<file path="src/rtl/vga_timing_gen_if.sv">
// Raster-timing bundle between the VGA timing generator and the pixel path.
// master: the timing generator (drives counters, strobes and connector pins).
// slave:  the address-generator/ROM side (supplies pixel colour).
interface vga_timing_gen_if;
  logic [11:0] pixel_in;     // {R,G,B} from the image ROM
  logic        pclk_en;      // pixel-tick strobe
  logic [9:0]  h_cnt;        // current pixel column
  logic [9:0]  v_cnt;        // current line
  logic        valid;        // undelayed active-video flag
  logic        line_start;   // one-clk pulse at h_cnt wrap
  logic        frame_start;  // one-clk pulse at (0,0)
  logic        hsync;        // delayed, active-low
  logic        vsync;        // delayed, active-low
  logic [3:0]  vga_r;
  logic [3:0]  vga_g;
  logic [3:0]  vga_b;

  modport master (
    input  pixel_in,
    output pclk_en, h_cnt, v_cnt, valid, line_start, frame_start,
    output hsync, vsync, vga_r, vga_g, vga_b
  );

  modport slave (
    output pixel_in,
    input  pclk_en, h_cnt, v_cnt, valid, line_start, frame_start,
    input  hsync, vsync, vga_r, vga_g, vga_b
  );
endinterface

</file>
<file path="src/rtl/vga_timing_gen.sv">
// VGA raster timing generator.
// Divides the system clock down to a pixel tick, runs the horizontal and
// vertical counters that feed the pixel-address generators, decodes sync and
// active video, and delays those decodes by PIPE_DLY ticks so they line up
// with colour coming back from the image ROM. The final colour register is
// blanked whenever the delayed active-video flag is low.
module vga_timing_gen #(
  parameter int unsigned CLK_DIV  = 4,
  parameter int unsigned H_DISP   = 640,
  parameter int unsigned H_FP     = 16,
  parameter int unsigned H_SYNC   = 96,
  parameter int unsigned H_BP     = 48,
  parameter int unsigned V_DISP   = 480,
  parameter int unsigned V_FP     = 10,
  parameter int unsigned V_SYNC   = 2,
  parameter int unsigned V_BP     = 33,
  parameter int unsigned PIPE_DLY = 2   // legal range 1..4
) (
  input  logic             clk,
  input  logic             rst,
  vga_timing_gen_if.master bus
);

  localparam int unsigned H_TOTAL = H_DISP + H_FP + H_SYNC + H_BP;
  localparam int unsigned V_TOTAL = V_DISP + V_FP + V_SYNC + V_BP;
  localparam int unsigned DivW    = (CLK_DIV > 1) ? $clog2(CLK_DIV) : 1;

  localparam logic [DivW-1:0] DivMax = DivW'(CLK_DIV - 1);
  localparam logic [9:0] HMax     = 10'(H_TOTAL - 1);
  localparam logic [9:0] VMax     = 10'(V_TOTAL - 1);
  localparam logic [9:0] HDisp    = 10'(H_DISP);
  localparam logic [9:0] VDisp    = 10'(V_DISP);
  localparam logic [9:0] HsFirst  = 10'(H_DISP + H_FP);
  localparam logic [9:0] HsLast   = 10'(H_DISP + H_FP + H_SYNC - 1);
  localparam logic [9:0] VsFirst  = 10'(V_DISP + V_FP);
  localparam logic [9:0] VsLast   = 10'(V_DISP + V_FP + V_SYNC - 1);

  // One delay-line entry: active-low syncs plus the active-video flag.
  typedef struct packed {
    logic hs;
    logic vs;
    logic act;
  } tap_t;

  localparam tap_t TapIdle = '{hs: 1'b1, vs: 1'b1, act: 1'b0};

  logic [DivW-1:0] div_q, div_d;
  logic [9:0]      h_q, h_d;
  logic [9:0]      v_q, v_d;
  logic            run_q, run_d;
  logic [11:0]     rgb_q, rgb_d;
  logic            tick;
  tap_t            raw;
  tap_t            stage_q [PIPE_DLY];
  // taps[0] is the undelayed decode, taps[k] the output of delay stage k.
  tap_t            taps    [PIPE_DLY+1];

  // Pixel tick on the last clock of each divider period.
  always_comb begin
    tick = (div_q == DivMax);
  end

  // Next-state for divider, raster counters and the started flag.
  always_comb begin
    div_d = tick ? '0 : div_q + DivW'(1);
    h_d   = h_q;
    v_d   = v_q;
    run_d = run_q;
    if (tick) begin
      // run_q masks the start pulses for the reset-forced (0,0).
      run_d = 1'b1;
      if (h_q == HMax) begin
        h_d = '0;
        v_d = (v_q == VMax) ? '0 : v_q + 10'd1;
      end else begin
        h_d = h_q + 10'd1;
      end
    end
  end

  // Sync and active-video decode, same cycle as the counters.
  always_comb begin
    raw.act = (h_q < HDisp) && (v_q < VDisp);
    raw.hs  = !((h_q >= HsFirst) && (h_q <= HsLast));
    raw.vs  = !((v_q >= VsFirst) && (v_q <= VsLast));
  end

  // Flatten undelayed decode and delay stages into one indexable chain.
  always_comb begin
    taps[0] = raw;
    for (int i = 1; i <= PIPE_DLY; i++) begin
      taps[i] = stage_q[i-1];
    end
  end

  // Colour loads together with the last delay stage, gated by the valid bit
  // that is about to enter that stage so colour and syncs stay aligned.
  always_comb begin
    rgb_d = rgb_q;
    if (tick) begin
      rgb_d = taps[PIPE_DLY-1].act ? bus.pixel_in : 12'h000;
    end
  end

  // Divider, counters and started flag.
  always_ff @(posedge clk) begin
    if (rst) begin
      div_q <= '0;
      h_q   <= '0;
      v_q   <= '0;
      run_q <= 1'b0;
    end else begin
      div_q <= div_d;
      h_q   <= h_d;
      v_q   <= v_d;
      run_q <= run_d;
    end
  end

  // Sync/valid delay line, shifting once per pixel tick.
  always_ff @(posedge clk) begin
    if (rst) begin
      for (int i = 0; i < PIPE_DLY; i++) begin
        stage_q[i] <= TapIdle;
      end
    end else if (tick) begin
      for (int i = 0; i < PIPE_DLY; i++) begin
        stage_q[i] <= taps[i];
      end
    end
  end

  // Gated colour register driving the connector.
  always_ff @(posedge clk) begin
    if (rst) begin
      rgb_q <= '0;
    end else begin
      rgb_q <= rgb_d;
    end
  end

  // Counter-side and connector-side outputs.
  always_comb begin
    bus.pclk_en     = tick;
    bus.h_cnt       = h_q;
    bus.v_cnt       = v_q;
    bus.valid       = raw.act;
    bus.line_start  = run_q && (div_q == '0) && (h_q == '0);
    bus.frame_start = run_q && (div_q == '0) && (h_q == '0) && (v_q == '0);
    bus.hsync       = stage_q[PIPE_DLY-1].hs;
    bus.vsync       = stage_q[PIPE_DLY-1].vs;
    bus.vga_r       = rgb_q[11:8];
    bus.vga_g       = rgb_q[7:4];
    bus.vga_b       = rgb_q[3:0];
  end

endmodule

</file>
<file path="src/flat_wrapper.sv">
// flat-port wrapper written by rule: the top's interface ports become plain ports
module vga_timing_gen_flat 
#(
  parameter int unsigned CLK_DIV  = 4,
  parameter int unsigned H_DISP   = 640,
  parameter int unsigned H_FP     = 16,
  parameter int unsigned H_SYNC   = 96,
  parameter int unsigned H_BP     = 48,
  parameter int unsigned V_DISP   = 480,
  parameter int unsigned V_FP     = 10,
  parameter int unsigned V_SYNC   = 2,
  parameter int unsigned V_BP     = 33,
  parameter int unsigned PIPE_DLY = 2                      
)
  (clk, rst, bus_pixel_in, bus_pclk_en, bus_h_cnt, bus_v_cnt, bus_valid, bus_line_start, bus_frame_start, bus_hsync, bus_vsync, bus_vga_r, bus_vga_g, bus_vga_b);
  vga_timing_gen_if bus_i ();
  input  logic clk;
  input  logic rst;
  input wire logic [$bits(bus_i.pixel_in)-1:0] bus_pixel_in;
  output wire logic [$bits(bus_i.pclk_en)-1:0] bus_pclk_en;
  output wire logic [$bits(bus_i.h_cnt)-1:0] bus_h_cnt;
  output wire logic [$bits(bus_i.v_cnt)-1:0] bus_v_cnt;
  output wire logic [$bits(bus_i.valid)-1:0] bus_valid;
  output wire logic [$bits(bus_i.line_start)-1:0] bus_line_start;
  output wire logic [$bits(bus_i.frame_start)-1:0] bus_frame_start;
  output wire logic [$bits(bus_i.hsync)-1:0] bus_hsync;
  output wire logic [$bits(bus_i.vsync)-1:0] bus_vsync;
  output wire logic [$bits(bus_i.vga_r)-1:0] bus_vga_r;
  output wire logic [$bits(bus_i.vga_g)-1:0] bus_vga_g;
  output wire logic [$bits(bus_i.vga_b)-1:0] bus_vga_b;
  assign bus_i.pixel_in = bus_pixel_in;
  assign bus_pclk_en = bus_i.pclk_en;
  assign bus_h_cnt = bus_i.h_cnt;
  assign bus_v_cnt = bus_i.v_cnt;
  assign bus_valid = bus_i.valid;
  assign bus_line_start = bus_i.line_start;
  assign bus_frame_start = bus_i.frame_start;
  assign bus_hsync = bus_i.hsync;
  assign bus_vsync = bus_i.vsync;
  assign bus_vga_r = bus_i.vga_r;
  assign bus_vga_g = bus_i.vga_g;
  assign bus_vga_b = bus_i.vga_b;
  vga_timing_gen #(.CLK_DIV(CLK_DIV), .H_DISP(H_DISP), .H_FP(H_FP), .H_SYNC(H_SYNC), .H_BP(H_BP), .V_DISP(V_DISP), .V_FP(V_FP), .V_SYNC(V_SYNC), .V_BP(V_BP), .PIPE_DLY(PIPE_DLY)) u_core (.clk(clk), .rst(rst), .bus(bus_i));
endmodule
</file>
<file path="config.mk">
export PLATFORM = asap7
export DESIGN_NAME = vga_timing_gen_flat
export DESIGN_NICKNAME = d
export VERILOG_FILES = /design/src/rtl/vga_timing_gen_if.sv /design/src/rtl/vga_timing_gen.sv /design/src/flat_wrapper.sv
export SDC_FILE = /design/constraint.sdc
export NUM_CORES = 1
export LEC_CHECK = 0
export BUFFER_PORTS_ARGS = -buffer_cell BUFx2_ASAP7_75t_R
export CORE_MARGIN = 1.5
export CORE_UTILIZATION = 54
export CORNER = TC
export CTS_CLUSTER_SIZE = 24
export DETAILED_ROUTE_END_ITERATION = 12
export GPL_ROUTABILITY_DRIVEN = 0
export PLACE_DENSITY = 0.81
export SKIP_LAST_GASP = 1
export SYNTH_ARGS = -nofsm -noshare
export SYNTH_HDL_FRONTEND = slang
export SYNTH_SLANG_ARGS = --single-unit
</file>
<file path="constraint.sdc">
# times in ps, capacitances in fF
create_clock -name clk -period 290 [get_ports clk]
set_input_delay 87 -clock clk [delete_from_list [all_inputs] [get_ports clk]]
set_output_delay 87 -clock clk [all_outputs]
set_load 0.5 [all_outputs]
</file>
* Word-level counts from Yosys, hierarchy flattened
Memory sizes are Yosys's and may differ from the RTL's.
Cells that the tools add are included.
** Storage, ports and cells
- Register bits :: 35
- RAM bits :: 6
- Input port bits :: 14
- Output and inout bits :: 38
- Word-level logic and storage cells :: 43
- Memories kept :: 1
** Memory list
- u_core.stage_q :: depth 2, bits a word 3, read ports 2, clocked after Yosys merged registers in 0, wr ports 2, RTL line vga_timing_gen.sv:54 : tap_t stage_q [PIPE_DLY];
** Cells by class
- Add/subtract/negate cells :: 3
- Magnitude comparators :: 6
- Equality and inequality tests :: 3
- Multiplexer cells :: 10
- Bitwise logic cells :: 2
- Reductions and logical operators :: 13
** Operators by type and width (number)
- $add A10 B1 Y10 const B :: 2
- $eq A10 B10 Y1 const B :: 2
- $logic_not A10 Y1 :: 2
- $mux W10 :: 2
- $mux W12 :: 1
- $ge A10 B10 Y1 const B :: 1
- $ge A10 B9 Y1 const B :: 1
- $le A10 B10 Y1 const B :: 1
- $le A10 B9 Y1 const B :: 1
- $lt A10 B10 Y1 const B :: 1
- $lt A10 B9 Y1 const B :: 1
- $logic_and A1 B1 Y1 :: 6
- $mux W3 :: 2
- $mux W1 :: 5
- $add A2 B1 Y2 const B :: 1
- $eq A2 B2 Y1 const B :: 1
- $logic_not A1 Y1 :: 2
- $logic_not A2 Y1 :: 1
- $or A1 B1 Y1 :: 2
- $reduce_and A2 Y1 :: 1
- $reduce_or A2 Y1 :: 1

* Depth between registers and ports, before layout
Gate-level depths: netlist of run 1.
- Word-level depth :: 5
- Mapped depth :: 6
- Gate-level depth less buffers :: 4

* Worst setup path before layout of run 1
No wires, ideal clock.
- Path type :: reg2out
- Start point :: register u_core.h_q[4] (netlist: u_core.bus.h_cnt[4])
- End point :: output bus_frame_start
- Arrival time :: 201.0 ps
- Data required time :: 203.0 ps
- Setup slack :: 2.0 ps
- Stages on the path, launching flop included :: 5
- Buffers on the path :: 0
- Cell sequence :: DFFHQNx1 > AND3x1 > AND5x1 > AND4x1 > AND4x1
** Between the ends
- Longest elaborated chain between the ends :: 3
** RTL lines
- start: declaration :: RTL line vga_timing_gen.sv:48 : logic [9:0] h_q, h_d;
- start signal: assignment :: RTL line vga_timing_gen.sv:109 : h_q <= '0;
- start signal: assignment :: RTL line vga_timing_gen.sv:114 : h_q <= h_d;
- $logic_not A10 Y1
- $logic_and A1 B1 Y1
- net bus_line_start :: RTL line flat_wrapper.sv:24 : output wire logic [$bits(bus_i.line_start)-1:0] bus_line_start;
- $logic_and A1 B1 Y1 :: RTL line vga_timing_gen.sv:149 : bus.frame_start = run_q && (div_q == '0) && (h_q == '0) && (v_q == '0);
- end: declaration :: RTL line flat_wrapper.sv:25 : output wire logic [$bits(bus_i.frame_start)-1:0] bus_frame_start;
The timed path passes the listed nets, and every way through them passes these cells.

* Final worst setup path of run 1
- Start point :: register u_core.h_q[4] (netlist: u_core.bus.h_cnt[4])
- End point :: output bus_frame_start
** Between the ends
- Longest elaborated chain between the ends :: 3
** RTL lines (RTL line)
- $logic_not A10 Y1 :: vga_timing_gen.sv:149
- $logic_and A1 B1 Y1 (2 in a row) :: vga_timing_gen.sv:149
Every way passes these cells.

==> results of run 1 <==
cell usage after synthesis, types with 5 or more instances:
| master | instances | share of area [%] |
|---|---|---|
| NAND2x1 | 10 | 3.1 |
| XNOR2x2 | 5 | 2.8 |
| AND5x1 | 6 | 2.5 |
| AO21x1 | 9 | 2.8 |
| OR4x1 | 11 | 4.0 |
| OR3x1 | 12 | 3.7 |
| BUFx2 | 9 | 2.3 |
| AND2x2 | 8 | 2.5 |
| INVx1 | 42 | 6.5 |
| NOR2x1 | 10 | 3.1 |
| AO32x1 | 12 | 4.9 |
| DFFHQNx1 | 40 | 41 |
| AND3x1 | 10 | 3.1 |
worst reg2reg max path, delay by kind of cell (launching register included):
kind	cells	stage delay, ps
AO/OA/AOI/OAI	2	75
buffers and inverters	1	32
flip-flops	1	72
AND/OR/NAND/NOR	2	92
state kept, by name, summed over array words and instances (netlist names):
name              count
u_core.div_q          2
u_core.bus.h_cnt     10
u_core.stage_q        5
u_core.run_q          1
u_core.bus.v_cnt     10
u_core.rgb_q         12
cells by family after synthesis:
logic type | after synthesis | synth area share, %
AO/OA/AOI/OAI | 35 | 16.0
XOR/XNOR | 6 | 3.39
buffers and inverters | 58 | 11.3
flip-flops | 40 | 41.1
AND/OR/NAND/NOR | 83 | 28.2
worst paths after layout:
| path | from | end | cells past startpoint |
|---|---|---|---|
| setup reg to reg | u_core.div_q[1] | u_core.bus.v_cnt[9] | 5 |
| hold / removal | bus_pixel_in[8] | u_core.rgb_q[8] | 2 |
| hold reg to reg | u_core.rgb_q[3] | u_core.rgb_q[3] | 2 |
| setup / recovery | u_core.bus.h_cnt[4] | bus_frame_start | 5 |
power by group through the flow:
stage               sequential (mW)  combinational, mW  clock [mW]
floorplan                     0.174             0.0169           0
global placement              0.175             0.0244           0
detailed placement            0.175             0.0245           0
CTS                           0.167             0.0248      0.0748
global route                  0.168             0.0258      0.0792
finish                        0.167             0.0246      0.0741
per-stage QoR:
stage	power, mW	util, %	worst slack, ps	instance area, sq um
finish	0.266	69.2	-69.5	35.2
floorplan	0.191	-	2.04	28.4
detailed placement	0.199	67.4	-8.40	34.2
global placement	0.199	67.4	-4.81	34.2
global route	0.273	69.2	-79.0	35.2
CTS	0.267	69.0	-68.5	35.1
cell type report:
| type | count | area (sq um) |
|---|---|---|
| fillers | 298 | 15.6 |
| multi-input cells | 124 | 13.5 |
| flip-flops and latches | 40 | 11.7 |
| repair buffers | 77 | 6.04 |
| inverters | 43 | 1.90 |
| well taps | 52 | 1.52 |
| clock buffers | 5 | 0.365 |
| clock inverters | 2 | 0.146 |
layer usage:
layer / wire (microns) / share of wire [%]
M5: 30 / 5.0
M3: 297 / 49
M4: 62 / 10
M2: 212 / 35
M7: 0 / 0
M6: 0 / 0
what timing repair did:
action                     CTS  global route
setup buffers                3             1
setup endpoints to repair    3             5
pin swaps                    6             4
cloned                       0             0
hold endpoints to repair     0             0
gates resized for setup      3             1
==> flow_summary_export.csv, run 1 <==
group,metric,value,unit
status,outcome,"finished with violations",
status,violations,"negative setup slack",
pwr,p_seq_share,62.9,%
global_routing,grt_pass1_vias,2073,
pwr,p_sw_share,25.3,%
timing,setup_tns,-141,ps
synthesis,ys_ff_latch,40,
global_routing,grt_overflow,0,
critical_path,crit_slowest_cell,"DFFHQNx1",
routing,ant_nets,0,
finish,final_common_cell,"BUFx2",
pwr,ir_drop,2.40,mV
pwr,cell_internal_pwr,0.199,mW
clock_tree,clock_path_buffers,2,
place,io_buffers,51,
synthesis,synthArstFlopShare,0,%
finish,final_nets,305,
finish,diodes,0,
routing,dr.first_iter.drc_count,33,
timing,finClkSkew,4.63,ps
place,place_inst,332,
timing,whs,46.5,ps
routing,drt-wirelength-per-cell,1.76,microns
timing,rsz0062_at_grt,"true",
routing,dr_total_vias,2249,
clock_tree,cts_buffers,5,
synthesis,ys_seq_area_share,41.1,%
global_routing,grt.busiest_layer,"M2",
pwr,leakagePower,35.2,nW
timing,post-route-period-util,124,%
global_routing,grt_pass1_wl,933,microns
global_routing,m4_usage,3.01,%
routing,drt_wl_total,602,microns
die,fp-row-count,26,
routing,drtPass1Iterations,3,
synthesis,syn-cell-area,28.4,sq um
clock_tree,clkSlewWorstSetupHoldPaths,37,ps
timing,final-max-slew-violation-count,0,
global_routing,m3_usage,14.7,%
timing,hold_violations,0,
clock_tree,cts_root_buf,"BUFx2",
die,die_w,10.2,microns
die,die-height,10.2,microns
timing,worst_pin_slew,83.0,ps
finish,most-common-layout-cells,"53 x BUFx2, 42 x INVx1, 40 x DFFHQNx1",
flow_run,maxCapViolations,0,
critical_path,path_cells,"AND3x1, AND5x1, AND4x1, AND4x1, BUFx3",
critical_path,cp_max_fo,2,
synthesis,yosys_most_used_dff,"DFFHQNx1",
routing,drt-vias-per-instance,6.56,
global_routing,grt_usage,7.14,%
min_path,hold_class,"in -> reg",
pwr,power_frac_comb,9.2,%
clock_tree,cts_hold_buf,0,
place,hpwlAfterDp,458,microns
die,coreArea,50.8,sq um
finish,syn_to_final_growth,23.9,%
critical_path,cp_num_buf_inv,1,
pwr,switchingPower,0.0673,mW
pwr,clkPwrFrac,27.8,%
die,ios,52,
timing,setup_ws,-69.5,ps
pwr,pwr_density_cell,7570,nW/um^2
timing,max_freq,2780,MHz
global_routing,grt_max_degree,25,
critical_path,critPathLaunchType,"flop",
finish,fin_cells,343,
die,start_util,55.9,%
clock_tree,clk_latency,54,ps
critical_path,critical_path_class,"reg -> out",
critical_path,slowest_delay,62,ps
synthesis,avgSynthCellArea,0.128,sq um
routing,drc_errors,0,
critical_path,reg2reg_slack,15,ps
critical_path,critical_path_arrival,273,ps
timing,relSlewSlack,74.1,%
critical_path,critPathCaptureType,"output port",
critical_path,required,203,ps
clock_tree,h-tree-depth,2,
finish,drive_above_1_share,39.5,%
synthesis,yosys_warnings,1,
global_routing,use_m2,14.8,%
die,die-area,105,sq um
critical_path,crit_family,"simple AND/OR/NAND/NOR gates",
synthesis,synth_fp_nets,236,
timing,min_period,360,ps
clock_tree,cts_tree,"done",
synthesis,synthDistinctLibCells,32,
synthesis,postSynthCellCount,222,
clock_tree,cts.sinks,40,
timing,setup_viol,3,
critical_path,cpMostUsedCell,"AND4x1",
(Power assumes the default switching activity.)
==> run 2: changes to the inputs <==
--- a/config.mk
+++ b/config.mk
@@ -13,6 +13,7 @@
 export DETAILED_ROUTE_END_ITERATION = 12
 export GPL_ROUTABILITY_DRIVEN = 0
 export PLACE_DENSITY = 0.81
+export REMOVE_ABC_BUFFERS = 1
 export SKIP_LAST_GASP = 1
 export SYNTH_ARGS = -nofsm -noshare
 export SYNTH_HDL_FRONTEND = slang
==> run 2 against run 1 <==
Compared with the run above: the run still ends with negative setup slack unresolved; die area did not move; total power rose by 16%; clock-buffer cell count rose by 1; global-route usage rose by 0.069 points; non-clock buffer count rose by 4; critical path depth did not move; worst setup slack got worse by 0.21 ps; sequential share of layout area fell by 0.86 points; combinational power rose by 4%; flip-flop and latch count did not move; critical path type unchanged; critical endpoint unchanged; largest power group unchanged; highest routed layer unchanged.
==> flow_summary_export.csv, run 2 (synthesis results as in run 1) <==
group,metric,value,unit
die,ios,52,
finish,drive_above_1_share,40.9,%
finish,fin_cells,348,
global_routing,grt_pass1_vias,2107,
global_routing,grt_usage,7.20,%
clock_tree,cts_buffers,5,
min_path,hold_class,"in -> reg",
finish,final_common_cell,"BUFx2",
status,outcome,"finished with violations",
timing,max_freq,2780,MHz
clock_tree,clkSlewWorstSetupHoldPaths,43,ps
die,coreArea,50.8,sq um
timing,min_period,360,ps
global_routing,grt_overflow,0,
place,dp_slack,-6.06,ps
pwr,pwr_density_cell,8590,nW/um^2
timing,setup_tns,-147,ps
critical_path,required,203,ps
timing,final-max-slew-violation-count,0,
routing,drc_errors,0,
place,place_area,34.2,sq um
timing,worst_pin_slew,87.7,ps
critical_path,critPathLaunchType,"flop",
die,die_w,10.2,microns
pwr,power,0.310,mW
place,io_buffers,51,
clock_tree,clk_latency,56,ps
critical_path,critPathCaptureType,"output port",
global_routing,grt_pass1_wl,958,microns
timing,finClkSkew,5.11,ps
place,place_inst,331,
die,die-area,105,sq um
finish,largest-register,"u_core.rgb_q",
routing,drtPass1Iterations,4,
critical_path,reg2regPathDepth,4,
routing,drt-vias-per-instance,6.50,
clock_tree,cts_root_buf,"BUFx2",
global_routing,grt_max_degree,25,
pwr,ir_drop,4.22,mV
routing,dr.first_iter.drc_count,63,
critical_path,critical_path_class,"reg -> out",
timing,whs,42.9,ps
routing,drt-wirelength-per-cell,1.73,microns
finish,final_nets,309,
clock_tree,cts.sinks,40,
clock_tree,cts_tree,"done",
finish,diodes,0,
critical_path,cp_max_fo,2,
die,start_util,55.9,%
timing,relSlewSlack,72.6,%
routing,ant_nets,0,
timing,rsz0062_at_grt,"true",
die,die-height,10.2,microns
die,fp-row-count,26,
status,violations,"negative setup slack",
clock_tree,cts_hold_buf,0,
timing,hold_violations,0,
finish,largest_reg_flops,12,
critical_path,critical_path_arrival,273,ps
clock_tree,clock_path_buffers,2,
pwr,leakagePower,37.1,nW
timing,setup_ws,-69.7,ps
timing,post-route-period-util,124,%
routing,drt_wl_total,601,microns
finish,syn_to_final_growth,27.2,%
finish,stdcell_area,36.1,sq um
min_path,hold_depth,2,
flow_run,maxCapViolations,0,
clock_tree,h-tree-depth,2,
place,hpwlAfterDp,447,microns
routing,dr_total_vias,2262,
finish,most-common-layout-cells,"52 x BUFx2, 40 x INVx1, 40 x DFFHQNx1",
timing,setup_viol,3,
finish,postLayoutCoreUtil,71.0,%
[run 2: changes by cell type in the layout (fill, tap and decap cells not counted), sizes merged]
cell,before,now
BUF,82,87
[run 2: timing repair]
action	CTS	global route
gates resized for setup	2	5
setup buffers	4	6
gates cloned	0	0
setup endpoints to repair	4	5
pin swaps	4	4
endpoints found under the hold margin	0	0
[run 2: cell type report]
| type | instances | area [sq um] |
|---|---|---|
| tap | 52 | 1.52 |
| clock buffer | 6 | 0.802 |
| clock inverter | 2 | 0.190 |
| fill | 273 | 14.7 |
| sequential | 40 | 11.7 |
| multi-input combinational | 124 | 13.5 |
| inverter | 43 | 1.94 |
| timing repair buffer | 81 | 6.46 |
[run 2: critical path, cell delays in order (launching register included)]
cell      delay (ps)
DFFHQNx1          62
AND3x1            30
AND5x1            39
AND4x1            35
AND4x1            33
BUFx3             18
[run 2: final timing paths]
| check | start | endpoint | slack (ps) |
|---|---|---|---|
| hold reg to reg | u_core.rgb_q[4] | u_core.rgb_q[4] | 65 |
| hold / removal | bus_pixel_in[7] | u_core.rgb_q[7] | 43 |
| setup / recovery | u_core.bus.h_cnt[4] | bus_frame_start | -70 |
| setup reg to reg | u_core.div_q[1] | u_core.bus.v_cnt[2] | 14 |
[run 2: report_power, final]
part	total, mW	internal (mW)	switching [mW]	leakage [nW]
combinational	0.0255	0.0138	0.0117	27.0
sequential	0.167	0.165	0.00229	8.75
clock	0.117	0.0557	0.0613	1.29
[run 2: routing by layer]
| metal | vias up | GRT usage (%) | wire (microns) |
|---|---|---|---|
| M5 | 0 | 2.58 | 35 |
| M6 | 0 | 0 | 0 |
| M1 | 907 | - | - |
| M4 | 38 | 2.77 | 51 |
| M7 | - | 0 | 0 |
| M3 | 139 | 13.9 | 285 |
| M2 | 1178 | 15.9 | 229 |
==> run 3: changes to the inputs <==
--- a/config.mk
+++ b/config.mk
@@ -5,9 +5,10 @@
 export SDC_FILE = /design/constraint.sdc
 export NUM_CORES = 1
 export LEC_CHECK = 0
+export ABC_AREA = 1
 export BUFFER_PORTS_ARGS = -buffer_cell BUFx2_ASAP7_75t_R
 export CORE_MARGIN = 1.5
-export CORE_UTILIZATION = 54
+export CORE_UTILIZATION = 55
 export CORNER = TC
 export CTS_CLUSTER_SIZE = 24
 export DETAILED_ROUTE_END_ITERATION = 12
==> run 3 against run 2 <==
Compared with the run above: the run still ends with negative setup slack unresolved; register-to-register slack better by 31 ps; flip-flop and latch count stayed put; first-iteration DRC count is 52% higher; synthesized area is 7.0% higher; synthesized cell count is 5.9% higher; via count is 0.80% lower; clock-buffer cell count is 1 higher; critical endpoint unchanged.
==> flow_summary_export.csv, run 3 <==
group,metric,value,unit
pwr,ir_drop,2.31,mV
critical_path,critical_path_class,"reg -> out",
timing,hold_violations,0,
critical_path,rr_endpoint,"u_core.bus.v_cnt[6]",
critical_path,critPathCaptureType,"output port",
clock_tree,clock_path_buffers,2,
min_path,worstHoldStart,"rst",
clock_tree,clkSlewWorstSetupHoldPaths,38,ps
routing,dr.first_iter.drc_count,96,
critical_path,required,203,ps
die,coreArea,53.9,sq um
routing,m2_length,254,microns
timing,post-route-period-util,113,%
routing,dr_total_vias,2244,
critical_path,cp_max_fo,3,
timing,max_freq,3060,MHz
pwr,pwr_density_cell,7360,nW/um^2
clock_tree,clk_latency,54,ps
pwr,switchingPower,0.0692,mW
synthesis,synth_area_leaders,"DFFHQNx1 38%, NOR2x1 6.6%, INVx1 5.8%, NAND2x1 5.2%, AO32x1 5.0%",
timing,whs,49.0,ps
synthesis,ys_seq_area_share,38.4,%
place,io_buffers,51,
clock_tree,cts_hold_buf,0,
clock_tree,cts_root_buf,"BUFx2",
critical_path,worstSetupStartpoint,"u_core.bus.v_cnt[7]",
status,outcome,"finished with violations",
finish,final_nets,323,
pwr,cell_internal_pwr,0.209,mW
global_routing,grt_max_degree,20,
global_routing,grt_usage,6.86,%
timing,setup_viol,3,
timing,min_period,327,ps
critical_path,reg2reg_slack,45,ps
critical_path,crit_slowest_cell,"DFFHQNx1",
global_routing,grt_overflow,0,
pwr,power,0.279,mW
finish,most-common-layout-cells,"57 x BUFx2, 40 x DFFHQNx1, 37 x INVx1",
finish,final_common_cell,"BUFx2",
pwr,clkPwrFrac,33.1,%
finish,regArea,11.7,sq um
pwr,p_sw_share,24.8,%
finish,drive_above_1_share,40.6,%
die,fp-row-count,27,
min_path,hold_class,"in -> reg",
clock_tree,cts_buffers,5,
status,violations,"negative setup slack",
synthesis,ys_ff_latch,40,
synthesis,yosysTopAreaCellShare,38.4,%
timing,finClkSkew,4.50,ps
synthesis,avgSynthCellArea,0.129,sq um
timing,relSlewSlack,74.3,%
die,die-area,109,sq um
timing,final-max-slew-violation-count,0,
flow_run,maxCapViolations,0,
finish,largest_reg_flops,12,
routing,drc_errors,0,
die,die_w,10.4,microns
routing,drt_wl_total,595,microns
synthesis,synthArstFlopShare,0,%
finish,diodes,0,
routing,ant_nets,0,
synthesis,synthDistinctLibCells,33,
global_routing,grt_pass1_wl,989,microns
routing,m4_wirelength,57,microns
routing,drt-wirelength-per-cell,1.63,microns
global_routing,grt_pass1_vias,2109,
finish,multiInputGateArea,15.9,sq um
die,ios,52,
pwr,leakagePower,37.6,nW
critical_path,critical_path_arrival,240,ps
critical_path,critPathLaunchType,"flop",
finish,largest-register,"u_core.rgb_q",
die,die-height,10.4,microns
synthesis,syn-cell-area,30.4,sq um
clock_tree,h-tree-depth,2,
synthesis,yosys_most_used_dff,"DFFHQNx1",
clock_tree,cts_tree,"done",
synthesis,synth_common_cells,"40 x DFFHQNx1, 40 x INVx1, 23 x NOR2x1",
routing,wl_m3,273,microns
finish,syn_to_final_growth,24.6,%
routing,drtPass1Iterations,2,
synthesis,yosysTopAreaCell,"DFFHQNx1",
routing,drt-vias-per-instance,6.16,
timing,setup_ws,-37.0,ps
timing,rsz0062_at_grt,"true",
critical_path,rr_startpoint,"u_core.bus.h_cnt[0]",
clock_tree,cts.sinks,40,
critical_path,crit_end,"bus_frame_start",
critical_path,slowest_delay,67,ps
die,start_util,56.3,%
critical_path,reg2regPathDepth,6,
pwr,p_seq_share,59.5,%
place,hpwlAfterDp,472,microns
timing,worst_pin_slew,82.3,ps
pwr,power_frac_comb,7.3,%
synthesis,yosys_warnings,1,
critical_path,path_cells,"AND3x1, NAND2x1, OR4x1, NOR2x1, BUFx2",
finish,fill_cells,289,
synthesis,postSynthCellCount,235,
[run 3: cell types whose count changed in the layout (fill, tap and decap cells not counted), moves of 6 or more]
cell,delta
INVx2,+7
OR4x1,-9
AOI21x1,+6
NAND2x1,+8
AND5x1,-6
NOR2x1,+13
OR3x1,-11
NOR2x2,+10
OAI21x1,+8
BUFx3,-11
[run 3: layer usage]
layer | share of wire, % | GRT usage (%)
M3 | 46 | 13.2
M7 | 0 | 0
M4 | 9.6 | 2.68
M5 | 1.5 | 1.22
M6 | 0 | 0
M2 | 43 | 16.1
[run 3: area by class of cell]
cell class                 count  area share (%)
clock buffer                   7            1.69
clock inverter                 1           0.193
inverter                      49            6.32
multi-input combinational    140            41.9
sequential                    40            30.8
tap                           54            4.16
timing repair buffer          73            14.9
[run 3: what timing repair did]
| action | CTS | global route |
|---|---|---|
| gates resized for setup | 2 | 1 |
| setup endpoints to repair | 3 | 5 |
| pin swaps | 5 | 2 |
| endpoints found under the hold margin | 0 | 0 |
| setup buffers | 6 | 2 |
[run 3: cell families after synthesis]
logic type             synth area share, %
XOR/XNOR                              1.58
buffers and inverters                 9.36
AND/OR/NAND/NOR                       33.1
flip-flops                            38.4
AO/OA/AOI/OAI                         17.5
[run 3: how the worst min path moves through the flow]
stage | endpoint | cells past startpoint
after global placement | u_core.stage_q[0][4] | 1
after CTS | u_core.div_q[1] | 2
final | u_core.div_q[1] | 2
after floorplan | u_core.stage_q[0][4] | 1
after detailed placement | u_core.stage_q[0][5] | 1
after global routing | u_core.div_q[1] | 2
[run 3: per-stage QoR]
step	TNS, ps	util [%]	setup WS (ps)	cells	instance area [sq um]
2_1_floorplan	0	-	28.9	229	29.9
3_3_place_gp	0	67.5	20.9	348	36.4
6_report	-93.4	70.2	-37.0	364	37.8
5_1_grt	-119	70.2	-45.5	364	37.8
3_5_place_dp	0	67.5	17.5	348	36.4
4_1_cts	-96.1	69.8	-40.4	362	37.7
[run 3: critical path, delay by kind of cell (launching register included)]
| family | cells | cell delay (ps) |
|---|---|---|
| flops | 1 | 67 |
| simple gates | 4 | 99 |
| buf+inv | 1 | 20 |
[run 3: power groups by stage]
stage / logic, mW / registers, mW / clock network [mW]
finish: 0.0204 / 0.166 / 0.0923
global route: 0.0215 / 0.166 / 0.0962
CTS: 0.0205 / 0.166 / 0.0924
detailed placement: 0.0203 / 0.173 / 0
global placement: 0.0201 / 0.173 / 0
floorplan: 0.0124 / 0.173 / 0
